===== config.mk =====
export PLATFORM = ihp-sg13g2
export DESIGN_NAME = inst_fetch_resp
export DESIGN_NICKNAME = d
export VERILOG_FILES = /design/src/rtl/inst_fetch_resp.sv
export SDC_FILE = /design/constraint.sdc
export NUM_CORES = 1
export LEC_CHECK = 0
export BUFFER_PORTS_ARGS = -buffer_cell sg13g2_buf_4
export CORE_UTILIZATION = 51
export CTS_CLUSTER_DIAMETER = 50
export DETAILED_ROUTE_END_ITERATION = 7
export HOLD_SLACK_MARGIN = 0.12
export PLACE_DENSITY = 0.83
export REMOVE_ABC_BUFFERS = 1
export SYNTH_ARGS = -nofsm -noshare
export SYNTH_HDL_FRONTEND = slang
export SYNTH_SLANG_ARGS = --single-unit

===== constraint.sdc =====
create_clock -name clk -period 1.65 [get_ports clk]
set_clock_uncertainty 0.05 [all_clocks]
set_input_delay 0.165 -clock clk [delete_from_list [all_inputs] [get_ports clk]]
set_output_delay 0.165 -clock clk [all_outputs]
set_load 0.01 [all_outputs]

===== src/rtl/inst_fetch_resp.sv =====
// Instruction fetch response stage: issues one bus request per fetch and returns
// the instruction with a one-cycle valid. Optional alignment check: IF_ALIGN_CHECK_EN.
module inst_fetch_resp #(
    parameter int          TIMEOUT  = 255,
    parameter logic [31:0] NOP_INST = 32'h0000_0013
) (
    input  logic        clk,
    input  logic        rst,
    input  logic        ce,
    input  logic [31:0] pc,
    input  logic        flush,
    input  logic        stall_hold,
    output logic [31:0] inst,
    output logic        inst_valid,
    output logic        stallreq,
    output logic        mem_req,
    output logic [31:0] mem_addr,
    input  logic        mem_ack,
    input  logic [31:0] mem_rdata,
    output logic        bus_err,
    output logic        misalign_err
);

    typedef enum logic {IDLE, WAIT} state_t;

    localparam logic [8:0] TO_LIM = 9'(TIMEOUT);

    state_t      state_q, state_d;
    logic        mem_req_q, mem_req_d;
    logic [31:0] mem_addr_q, mem_addr_d;
    logic [31:0] inst_q, inst_d;
    logic        inst_valid_q, inst_valid_d;
    logic        bus_err_q, bus_err_d;
    logic        misalign_err_q, misalign_err_d;
    logic        drop_q, drop_d;
    logic [7:0]  cnt_q, cnt_d;
    logic        pend_q, pend_d;
    logic [31:0] pend_data_q, pend_data_d;

    logic        ack_v;
    logic        timeout;
    logic [7:0]  cnt_inc;

    assign ack_v    = mem_ack & mem_req_q;
    assign timeout  = ({1'b0, cnt_q} + 9'd1) >= TO_LIM;
    assign cnt_inc  = (cnt_q == 8'hFF) ? cnt_q : cnt_q + 8'd1;
    assign stallreq = (state_q == WAIT) & ~ack_v;

    always_comb begin
        state_d        = state_q;
        mem_req_d      = mem_req_q;
        mem_addr_d     = mem_addr_q;
        inst_d         = inst_q;
        inst_valid_d   = stall_hold ? inst_valid_q : 1'b0;
        bus_err_d      = 1'b0;
        misalign_err_d = 1'b0;
        drop_d         = drop_q;
        cnt_d          = cnt_q;
        pend_d         = pend_q;
        pend_data_d    = pend_data_q;

        // Data acked during a downstream stall is released on the first free cycle.
        if (pend_q && !stall_hold) begin
            inst_d       = pend_data_q;
            inst_valid_d = 1'b1;
            pend_d       = 1'b0;
        end

        case (state_q)
            IDLE: begin
                drop_d = 1'b0;
                if (flush) begin
                    inst_d       = NOP_INST;
                    inst_valid_d = 1'b0;
                    pend_d       = 1'b0;
                end else if (ce && !stall_hold) begin
`ifdef IF_ALIGN_CHECK_EN
                    if (pc[1:0] != 2'b00) begin
                        misalign_err_d = 1'b1;
                        inst_d         = NOP_INST;
                        inst_valid_d   = 1'b0;
                    end else begin
                        mem_req_d  = 1'b1;
                        mem_addr_d = pc;
                        cnt_d      = 8'd0;
                        state_d    = WAIT;
                    end
`else
                    mem_req_d  = 1'b1;
                    mem_addr_d = {pc[31:2], 2'b00};
                    cnt_d      = 8'd0;
                    state_d    = WAIT;
`endif
                end
            end
            WAIT: begin
                if (flush) begin
                    drop_d = 1'b1;
                    pend_d = 1'b0;
                end
                if (ack_v) begin
                    mem_req_d = 1'b0;
                    state_d   = IDLE;
                    drop_d    = 1'b0;
                    if (drop_q || flush) begin
                        if (!stall_hold) begin
                            inst_d       = NOP_INST;
                            inst_valid_d = 1'b0;
                        end
                    end else if (stall_hold) begin
                        pend_d      = 1'b1;
                        pend_data_d = mem_rdata;
                    end else begin
                        inst_d       = mem_rdata;
                        inst_valid_d = 1'b1;
                    end
                end else if (timeout) begin
                    bus_err_d = 1'b1;
                    mem_req_d = 1'b0;
                    state_d   = IDLE;
                    drop_d    = 1'b0;
                    cnt_d     = cnt_inc;
                    if (!stall_hold) begin
                        inst_d       = NOP_INST;
                        inst_valid_d = 1'b0;
                    end
                end else begin
                    cnt_d = cnt_inc;
                end
            end
            default: state_d = IDLE;
        endcase
    end

    always_ff @(posedge clk) begin
        if (rst) begin
            state_q        <= IDLE;
            mem_req_q      <= 1'b0;
            mem_addr_q     <= 32'd0;
            inst_q         <= NOP_INST;
            inst_valid_q   <= 1'b0;
            bus_err_q      <= 1'b0;
            misalign_err_q <= 1'b0;
            drop_q         <= 1'b0;
            cnt_q          <= 8'd0;
            pend_q         <= 1'b0;
            pend_data_q    <= 32'd0;
        end else begin
            state_q        <= state_d;
            mem_req_q      <= mem_req_d;
            mem_addr_q     <= mem_addr_d;
            inst_q         <= inst_d;
            inst_valid_q   <= inst_valid_d;
            bus_err_q      <= bus_err_d;
            misalign_err_q <= misalign_err_d;
            drop_q         <= drop_d;
            cnt_q          <= cnt_d;
            pend_q         <= pend_d;
            pend_data_q    <= pend_data_d;
        end
    end

    assign inst         = inst_q;
    assign inst_valid   = inst_valid_q;
    assign mem_req      = mem_req_q;
    assign mem_addr     = mem_addr_q;
    assign bus_err      = bus_err_q;
    assign misalign_err = misalign_err_q;

endmodule


==> metrics.md, run 1 <==
| Metric | Value |
|---|---|
| WL/cell | around 26 um |
| Pre-CTS setup slack | between 200 and 300 ps |
| Synth unique cells | 34 |
| CP Capture Type | flip-flop |
| Sum of negative setup slack | 0 ps |
| Syn avg cell area | about 18 sq um |
| Hpwl dp | 17.3 mm |
| Largest net degree at the start of global routing | 17 |
| Die Height | around 180 um |
| First-pass GRT wire length | around 37 mm |
| Top delay family on crit path | simple AND/OR/NAND/NOR gates |
| Worst setup margin | ~210 ps |
| Failing checks | fanout limit |
| Vias in the first global route | roughly 5300 |
| Max-fanout violation count | 1 |
| Tot Pwr | about 6200 uW |
| Metal4 wire len | approximately 1.2 mm |
| Worst-Margin Slew | roughly 420 ps |
| Pwr dens | ~430 mW/mm^2 |
| CP Buf/Inv Count | 2 |
| RSZ-0062 raised after global routing | false |
| 1st-pass router iterations | 5 |
| Antenna-violating nets left | 0 |
| Slew Viols, Final | 0 |
| Mapped Area | 0.0101 sq mm |
| Starting Density | a little over half |
| Die W | 176 um |
| CP Cell Sequence | buf_1, nor2_2, nor4_1, nor3_2, buf_1, a21o_1 |
| # setup viols final | 0 |
| IO buf count | 133 |
| Final WL | roughly 24 mm |
| Die area | roughly 0.03 sq mm |
| Post-synthesis sequential area ratio | 52.6% |
| Post-route cell area | approximately 0.015 sq mm |
| Via count | 5179 |
| Max-cap violations | 0 |
| CTS max path bufs | 2 |
| Top Ports | roughly 140 |
| Worst-path clk slew | approximately 30 ps |
| Yosys top cell by area | dfrbpq_1 |
| Worst path slowest cell | buf_1 |
| Post-layout min period | approximately 1400 ps |
| Root Buffer | buf_8 |
| Final Net Count | between 900 and 1000 |
| Achievable clock frequency | approximately 0.7 GHz |
| Clock Sinks | between 100 and 150 |
| TritonCTS clock tree | done |
| Residual DRC | 0 |
| Total CTS buffers | 17 |
| CP required | 1770 ps |
| Worst VDD drop | about 6.3 mV |
| Antenna Cells | 0 |
| Total core area | 0.0191 sq mm |
| Area grow syn2layout | 44.8% |
| Fin crit share | 87.0% |
| Initial DRC Count | approximately 320 |
| Fin. Hold Viols | 0 |
| CTS H-Tree Depth | 4 |
| Drt via density | 5.68 |
| Initial antenna violation count | 0 |
| Critical path class | reg2reg |
| Row count | 36 |
| WP data arrival | 1560 ps |
| GPL Wtd Cong | ~0.51 |
| Wire length on Metal2 | 12.4 mm |
| GRT overflow | 0 |
| Worst setup SP type | flip-flop |
| Tapcell count | 0 |
| Maximum fanout along the worst path | 8 |
| Type of the most critical hold path | in2reg |
| Share of layout cells above drive strength 1 | about 24% |
| Synth top area cells | dfrbpq_1, nand2_1, mux2_1 |
| Synth top area share | between 50% and 60% |
| Skew-Pair Late Insertion Delay | 300 ps |
| YS warnings | 1 |
| Top sig layer | Metal5 |
| Cell count after synthesis | about 570 |
| Global Route Usage Sum | about a tenth |
| Max stage delay on crit path | ~260 ps |
| Crit path top cell by count | buf_1 |
| FF+latch count, synth | approximately 110 |
| Status | finished with violations |
| Dpl cell area | approximately 0.013 sq mm |
| Max_slew headroom | about 83% |
| Lkg Pwr | around 0.41 uW |
| Metal3 WL | just over 10 mm |
| Synth Flop Type | dfrbpq_1 |
## worst register-to-register path, delay by kind of cell (launching register included)
kind            cells  stage delay, ps
simple gates        3             500
buf+inv             2             390
flops               1             190
compound gates      1             170
## timing repair
item                                   4_1_cts  5_1_grt
resized for setup                            0        0
hold buffers                                65        0
endpoints found under the hold margin       95        0
setup buffers                                0        0
## path summary, 6_finish.rpt
kind / endpoint / start / cells past startpoint / slack (ps)
setup / recovery: inst[15] / state_q / 6 / 210
hold / removal: inst_valid / stall_hold / 4 / 160
setup reg to reg: inst[15] / state_q / 6 / 210
hold reg to reg: pend_data_q[1] / pend_data_q[1] / 2 / 250
## power breakdown
part / total, uW / switching, uW / internal (uW)
clock network: 2210 / 756 / 1460
registers: 3590 / 14.2 / 3570
logic: 433 / 205 / 228
## through the flow
stage	util (%)	cells	hold slack (ps)
2_1_floorplan	-	632	165
3_3_place_gp	66.8	826	240
3_5_place_dp	66.8	826	246
4_1_cts	76.5	912	146
5_1_grt	76.5	912	179
6_report	76.5	912	161
## state kept, by name, summed over array words and instances, names as in the netlist
name         cells
pend_q           1
mem_req          1
cnt_q            8
bus_err          1
inst_valid       1
inst            32
mem_addr        30
drop_q           1
pend_data_q     32
state_q          1
## final cells by class
cell class	instances	area (sq um)
flip-flops and latches	108	5290
fillers	772	4490
multi-input cells	400	4180
repair buffers	259	3470
tie cells	111	806
clock buffers	17	749
inverters	13	70.8
clock inverters	4	21.8
## cells in the mapped netlist (5+ instances only)
| master | count |
|---|---|
| nand2_1 | 99 |
| buf_1 | 26 |
| inv_1 | 13 |
| nand3b_1 | 5 |
| nand4_1 | 5 |
| o21ai_1 | 6 |
| a22oi_1 | 34 |
| dfrbpq_1 | 108 |
| nand2_2 | 30 |
| nor2_1 | 35 |
| mux2_1 | 34 |
| nor3_1 | 5 |
| a21oi_1 | 51 |
| buf_2 | 15 |
| and2_1 | 5 |
| nand2b_1 | 7 |
| a21oi_2 | 30 |
| a21o_1 | 31 |
| buf_4 | 5 |
| nand3_1 | 5 |
## cell families (layout without fill, tap and decap cells)
logic type / count (synthesis) / after routing / share of synthesized area [%]
buffers and inverters: 63 / 293 / 5.80
and+or+nand+nor: 210 / 210 / 17.8
DFF: 108 / 108 / 52.6
other: 2 / 111 / 0.144
AOI/OAI and AO/OA: 156 / 156 / 17.6
muxes: 34 / 34 / 6.13
## layout by cell type (no fill, tap or decap), types with 34 or more instances in the layout
cell type      netlist  layout
buf_4                5     134
dfrbpq_1           108     108
tiehi                1     108
nand2_1             99      99
dlygate4sd3_1        0      65
buf_1               26      55
a21oi_1             51      51
nor2_1              35      35
mux2_1              34      34
a22oi_1             34      34
## routing by layer
metal | track usage, % | vias to the layer above
Metal1 | - | 2609
Metal2 | 27.1 | 2367
Metal3 | 15.6 | 201
Metal4 | 0.630 | 2
Metal5 | 0 | -
Power figures use the tool's default switching activity.
==> run 2, diff against run 1 <==
==> constraint.sdc (replaced) <==
create_clock -name clk -period 1.4 [get_ports clk]
set_clock_uncertainty 0.05 [all_clocks]
set_input_delay 0.14 -clock clk [delete_from_list [all_inputs] [get_ports clk]]
set_output_delay 0.14 -clock clk [all_outputs]
set_load 0.01 [all_outputs]
==> metrics.md, run 2 (synthesized netlist as in run 1, its figures left out) <==
| Metric | Value |
|---|---|
| Top Ports | between 100 and 150 |
| RSZ-0062 raised after global routing | false |
| Commonest cells after routing, fill and taps aside | buf_4, dfrbpq_1, tiehi |
| CTS H-Tree Depth | 4 |
| Die area | just over 0.03 sq mm |
| Fin crit share | 93.7% |
| TritonCTS clock tree | done |
| GRT overflow | 0 |
| Die W | 176 um |
| Status | finished with violations |
| Max-cap violations | 0 |
| Lkg Pwr | 0.413 uW |
| First-pass GRT wire length | between 30 and 40 mm |
| Final WL | 23.7 mm |
| Reg-to-reg endpoint | inst[7] |
| Area grow syn2layout | 45.0% |
| Failing checks | fanout limit |
| Antenna-violating nets left | 0 |
| Global Route Usage Sum | between 10% and 20% |
| Total core area | about 0.019 sq mm |
| Worst-path clk slew | 30 ps |
| Worst reg2reg path depth | 6 |
| FF+latch area | around 0.0053 sq mm |
| Hpwl dp | between 15 and 20 mm |
| Share of layout cells above drive strength 1 | 25.0% |
| Worst VDD drop | between 10 and 15 mV |
| Crit. Startpoint | flush |
| Vias in the first global route | around 5300 |
| Achievable clock frequency | approximately 0.76 GHz |
| Starting Density | a little over half |
| CTS max path bufs | 2 |
| Root Buffer | buf_8 |
| Commonest non-fill, non-tap cell in the layout | buf_4 |
| Dpl cell area | around 0.013 sq mm |
| Slew Viols, Final | 0 |
| Pre-CTS setup slack | between 30 and 40 ps |
| IO buf count | between 100 and 150 |
| Core Util, Final | between 70% and 80% |
| Residual DRC | 0 |
| PostCTS Resize Cnt | 0 |
| Type of the most critical hold path | in2reg |
| Hold depth | 4 |
| Worst hold start | mem_ack |
| Worst-Margin Slew | around 430 ps |
| Via count | 5123 |
| Final Net Count | 984 |
| CP Capture Type | flip-flop |
| Initial DRC Count | 420 |
| Post-layout min period | between 1000 and 1500 ps |
| Initial antenna violation count | 0 |
| Largest net degree at the start of global routing | 17 |
| Worst setup margin | between 80 and 90 ps |
| Hold path endpoint | mem_req |
| Clock Sinks | around 110 |
| WP data arrival | between 1000 and 1500 ps |
| Skew-Pair Late Insertion Delay | around 290 ps |
| R2r setup slk | roughly 90 ps |
| Pwr dens | 503 mW/mm^2 |
| Critical path class | in2reg |
| Drt via density | 5.59 |
| Fin. Hold Viols | 0 |
| Max-fanout violation count | 1 |
| GPL Wtd Cong | between 0.5 and 0.6 |
| Tapcell count | 0 |
| Post-route cell area | between 0.01 and 0.015 sq mm |
| 1st-pass router iterations | 4 |
| Max_slew headroom | just over 80% |
| Die Height | between 150 and 200 um |
| # setup viols final | 0 |
| Maximum fanout along the worst path | 8 |
| WL/cell | around 26 um |
| Multi-input logic area | 0.00418 sq mm |
| Row count | 36 |
| CP required | ~1500 ps |
| Fillers | approximately 740 |
| Reg-to-reg critical path startpoint | cnt_q[4] |
| Worst setup SP type | input port |
| Antenna Cells | 0 |
| Total CTS buffers | 17 |
[run 2: cell count changes in the layout (fill, tap and decap cells not counted), sizes merged]
cell         previous run  this run
buf                   211       216
dlygate4sd3            65        64
[run 2: repair_timing]
item,CTS,global route
setup endpoints to repair,6,0
hold endpoints to repair,95,0
setup buffers,3,0
hold buffers,64,0
[run 2: worst max-delay path, cell delays in order]
cell           delay (ps)
dlygate4sd3_1         350
buf_4                 120
nor2_2                 80
nor4_1                230
nor3_2                 90
buf_2                 120
buf_1                 160
a21o_1                140
[run 2: cell type report]
class / instances / area share [%]
multi-input cells: 400 / 28.6
inverters: 13 / 0.485
clock inverters: 4 / 0.149
clock buffers: 17 / 5.13
tie cells: 111 / 5.52
repair buffers: 263 / 23.9
flip-flops and latches: 108 / 36.2
[run 2: metrics by stage]
step | power (uW) | setup TNS [ps] | cells | hold WS [ps]
3_5_place_dp | 4640 | 0 | 828 | 244
4_1_cts | 7360 | 0 | 916 | 147
5_1_grt | 7540 | 0 | 916 | 165
3_3_place_gp | 4630 | 0 | 828 | 238
2_1_floorplan | 4380 | -25650 | 632 | 140
6_report | 7340 | 0 | 916 | 166
[run 2: power by group]
part | internal, uW | total, uW | switching (uW)
Clock | 1720 | 2600 | 879
Sequential | 4210 | 4230 | 17.7
Combinational | 269 | 512 | 242
Total | 6200 | 7340 | 1140
[run 2: routing by layer]
layer   track usage [%]  vias up  wire length [um]
Metal4            0.586        0               984
Metal2             27.3     2345             12500
Metal1                -     2628                 -
Metal5                0        -                 0
Metal3             15.6      150             10200
[run 2: how the worst max path moves through the flow]
stage,to,slack [ps],cells past startpoint
2_1_floorplan,pend_data_q[0],-680,4
3_3_place_gp,inst[11],60,6
4_1_cts,inst[7],100,6
3_5_place_dp,inst[17],30,5
5_1_grt,inst[7],10,6
6_report,inst[7],90,8
==> run 3, diff against run 2 <==
--- a/config.mk
+++ b/config.mk
@@ -5,7 +5,7 @@
 export SDC_FILE = /design/constraint.sdc
 export NUM_CORES = 1
 export LEC_CHECK = 0
-export BUFFER_PORTS_ARGS = -buffer_cell sg13g2_buf_4
+export BUFFER_PORTS_ARGS = -buffer_cell sg13g2_buf_2
 export CORE_UTILIZATION = 51
 export CTS_CLUSTER_DIAMETER = 50
 export DETAILED_ROUTE_END_ITERATION = 7
==> metrics.md, run 3 (synthesized netlist as in run 1, its figures left out) <==
| Metric | Value |
|---|---|
| Pwr dens | 521 mW/mm^2 |
| Pre-CTS setup slack | between 20 and 30 ps |
| # setup viols final | 0 |
| GRT overflow | 0 |
| Initial antenna violation count | 0 |
| Die Height | roughly 180 um |
| Row count | 36 |
| Vias in the first global route | about 5400 |
| CTS H-Tree Depth | 4 |
| Antenna Cells | 0 |
| CTS max path bufs | 2 |
| Die W | around 180 um |
| Clock Sinks | around 110 |
| Commonest non-fill, non-tap cell in the layout | buf_2 |
| Share of layout cells above drive strength 1 | around a quarter |
| Max_slew headroom | around 87% |
| Final Net Count | between 900 and 1000 |
| Max stage delay on crit path | 360 ps |
| Final WL | 23.8 mm |
| Global Route Usage Sum | 10.5% |
| Post-route cell area | approximately 0.014 sq mm |
| Die area | roughly 0.03 sq mm |
| Drt via density | roughly 5.7 |
| Top Ports | about 140 |
| Tot Pwr | around 7300 uW |
| Commonest cells after routing, fill and taps aside | buf_2, dfrbpq_1, tiehi |
| Maximum fanout along the worst path | 8 |
| Multi-input logic area | between 0.004 and 0.005 sq mm |
| FF+latch area | between 0.005 and 0.006 sq mm |
| First-pass GRT wire length | 37.2 mm |
| Fillers | 814 |
| Hpwl dp | ~17 mm |
| CP Buf/Inv Count | 3 |
| Total CTS buffers | 17 |
| Top delay family on crit path | buffers and inverters |
| Achievable clock frequency | 0.760 GHz |
| Failing checks | fanout limit |
| R2r setup slk | about 150 ps |
| TritonCTS clock tree | done |
| RSZ-0062 raised after global routing | false |
| Area grow syn2layout | 39.1% |
| Dpl cell area | ~0.012 sq mm |
| WHS | roughly 160 ps |
| Post-layout min period | between 1000 and 1500 ps |
| Worst-path clk slew | ~30 ps |
| Worst VDD drop | ~6 mV |
| 1st-pass router iterations | 5 |
| Lkg Pwr | 0.425 uW |
| Via count | 5204 |
| Largest net degree at the start of global routing | 17 |
| WP data arrival | approximately 1400 ps |
| Status | finished with violations |
| Worst path slowest cell | dlygate4sd3_1 |
| Max-cap violations | 0 |
| CP Capture Type | flip-flop |
| IO buf count | around 130 |
| Initial DRC Count | 354 |
| Max-fanout violation count | 1 |
| Antenna-violating nets left | 0 |
| WL/cell | 26.0 um |
| CP Cell Sequence | dlygate4sd3_1, buf_2, nor2_2, and2_1, buf_1, nand2_1, a21oi_1 |
| Starting Density | 52.8% |
| Worst setup margin | around 85 ps |
| Type of the most critical hold path | in2reg |
| Skew-Pair Late Insertion Delay | approximately 300 ps |
| Residual DRC | 0 |
| CP required | 1510 ps |
| Sum of negative setup slack | 0 ps |
| Worst setup SP type | input port |
| Slew Viols, Final | 0 |
| Worst-Margin Slew | ~320 ps |
| Total core area | 0.0191 sq mm |
| Tapcell count | 0 |
| Fin crit share | between 90% and 100% |
| GPL Wtd Cong | about 0.5 |
| Fin. Hold Viols | 0 |
| Root Buffer | buf_8 |
| Critical path class | in2reg |
-- run 3: layout make-up --
cell class | count | area share [%]
inverters | 13 | 0.505
flip-flops and latches | 108 | 37.8
clock buffers | 17 | 5.35
multi-input cells | 400 | 29.9
repair buffers | 265 | 20.5
clock inverters | 4 | 0.155
tie cells | 111 | 5.75
-- run 3: per-stage QoR --
step,utilization (%),std cells
floorplan,-,632
global placement,63.7,830
detailed placement,63.7,830
CTS,73.4,918
global route,73.4,918
finish,73.4,918
-- run 3: per-layer routing --
metal   vias up  track usage, %  wire [um]  part of all wire, %
Metal5        -               0          0                    0
Metal4        0           0.454       1210                  5.1
Metal3      190            15.5      10300                   43
Metal2     2382            27.4      12300                   52
Metal1     2632               -          -                    -
-- run 3: path summary, 6_finish.rpt --
| kind | startpoint | to | depth (start not counted) |
|---|---|---|---|
| worst max-delay path | flush | mem_addr[17] | 7 |
| worst min register to register | mem_addr[4] | mem_addr[4] | 2 |
| worst min-delay path | rst | pend_data_q[8] | 3 |
| worst max register to register | state_q | pend_data_q[29] | 6 |
-- run 3: where the power goes --
group	total, uW	internal [uW]	switching [uW]
combinational	465	226	239
sequential	4230	4210	16.2
clock	2600	1720	886
total	7300	6160	1140
-- run 3: worst min-delay path, delay by kind of cell --
kind	cells	cell delay [ps]
AOI/OAI and AO/OA	1	40
buffers and inverters	2	280
-- run 3: timing repair --
item,CTS,global route
hold endpoints to repair,96,0
endpoints found under the setup margin,12,18
pin swaps,1,0
resized for setup,0,1
setup buffers,3,0
hold buffers,64,0
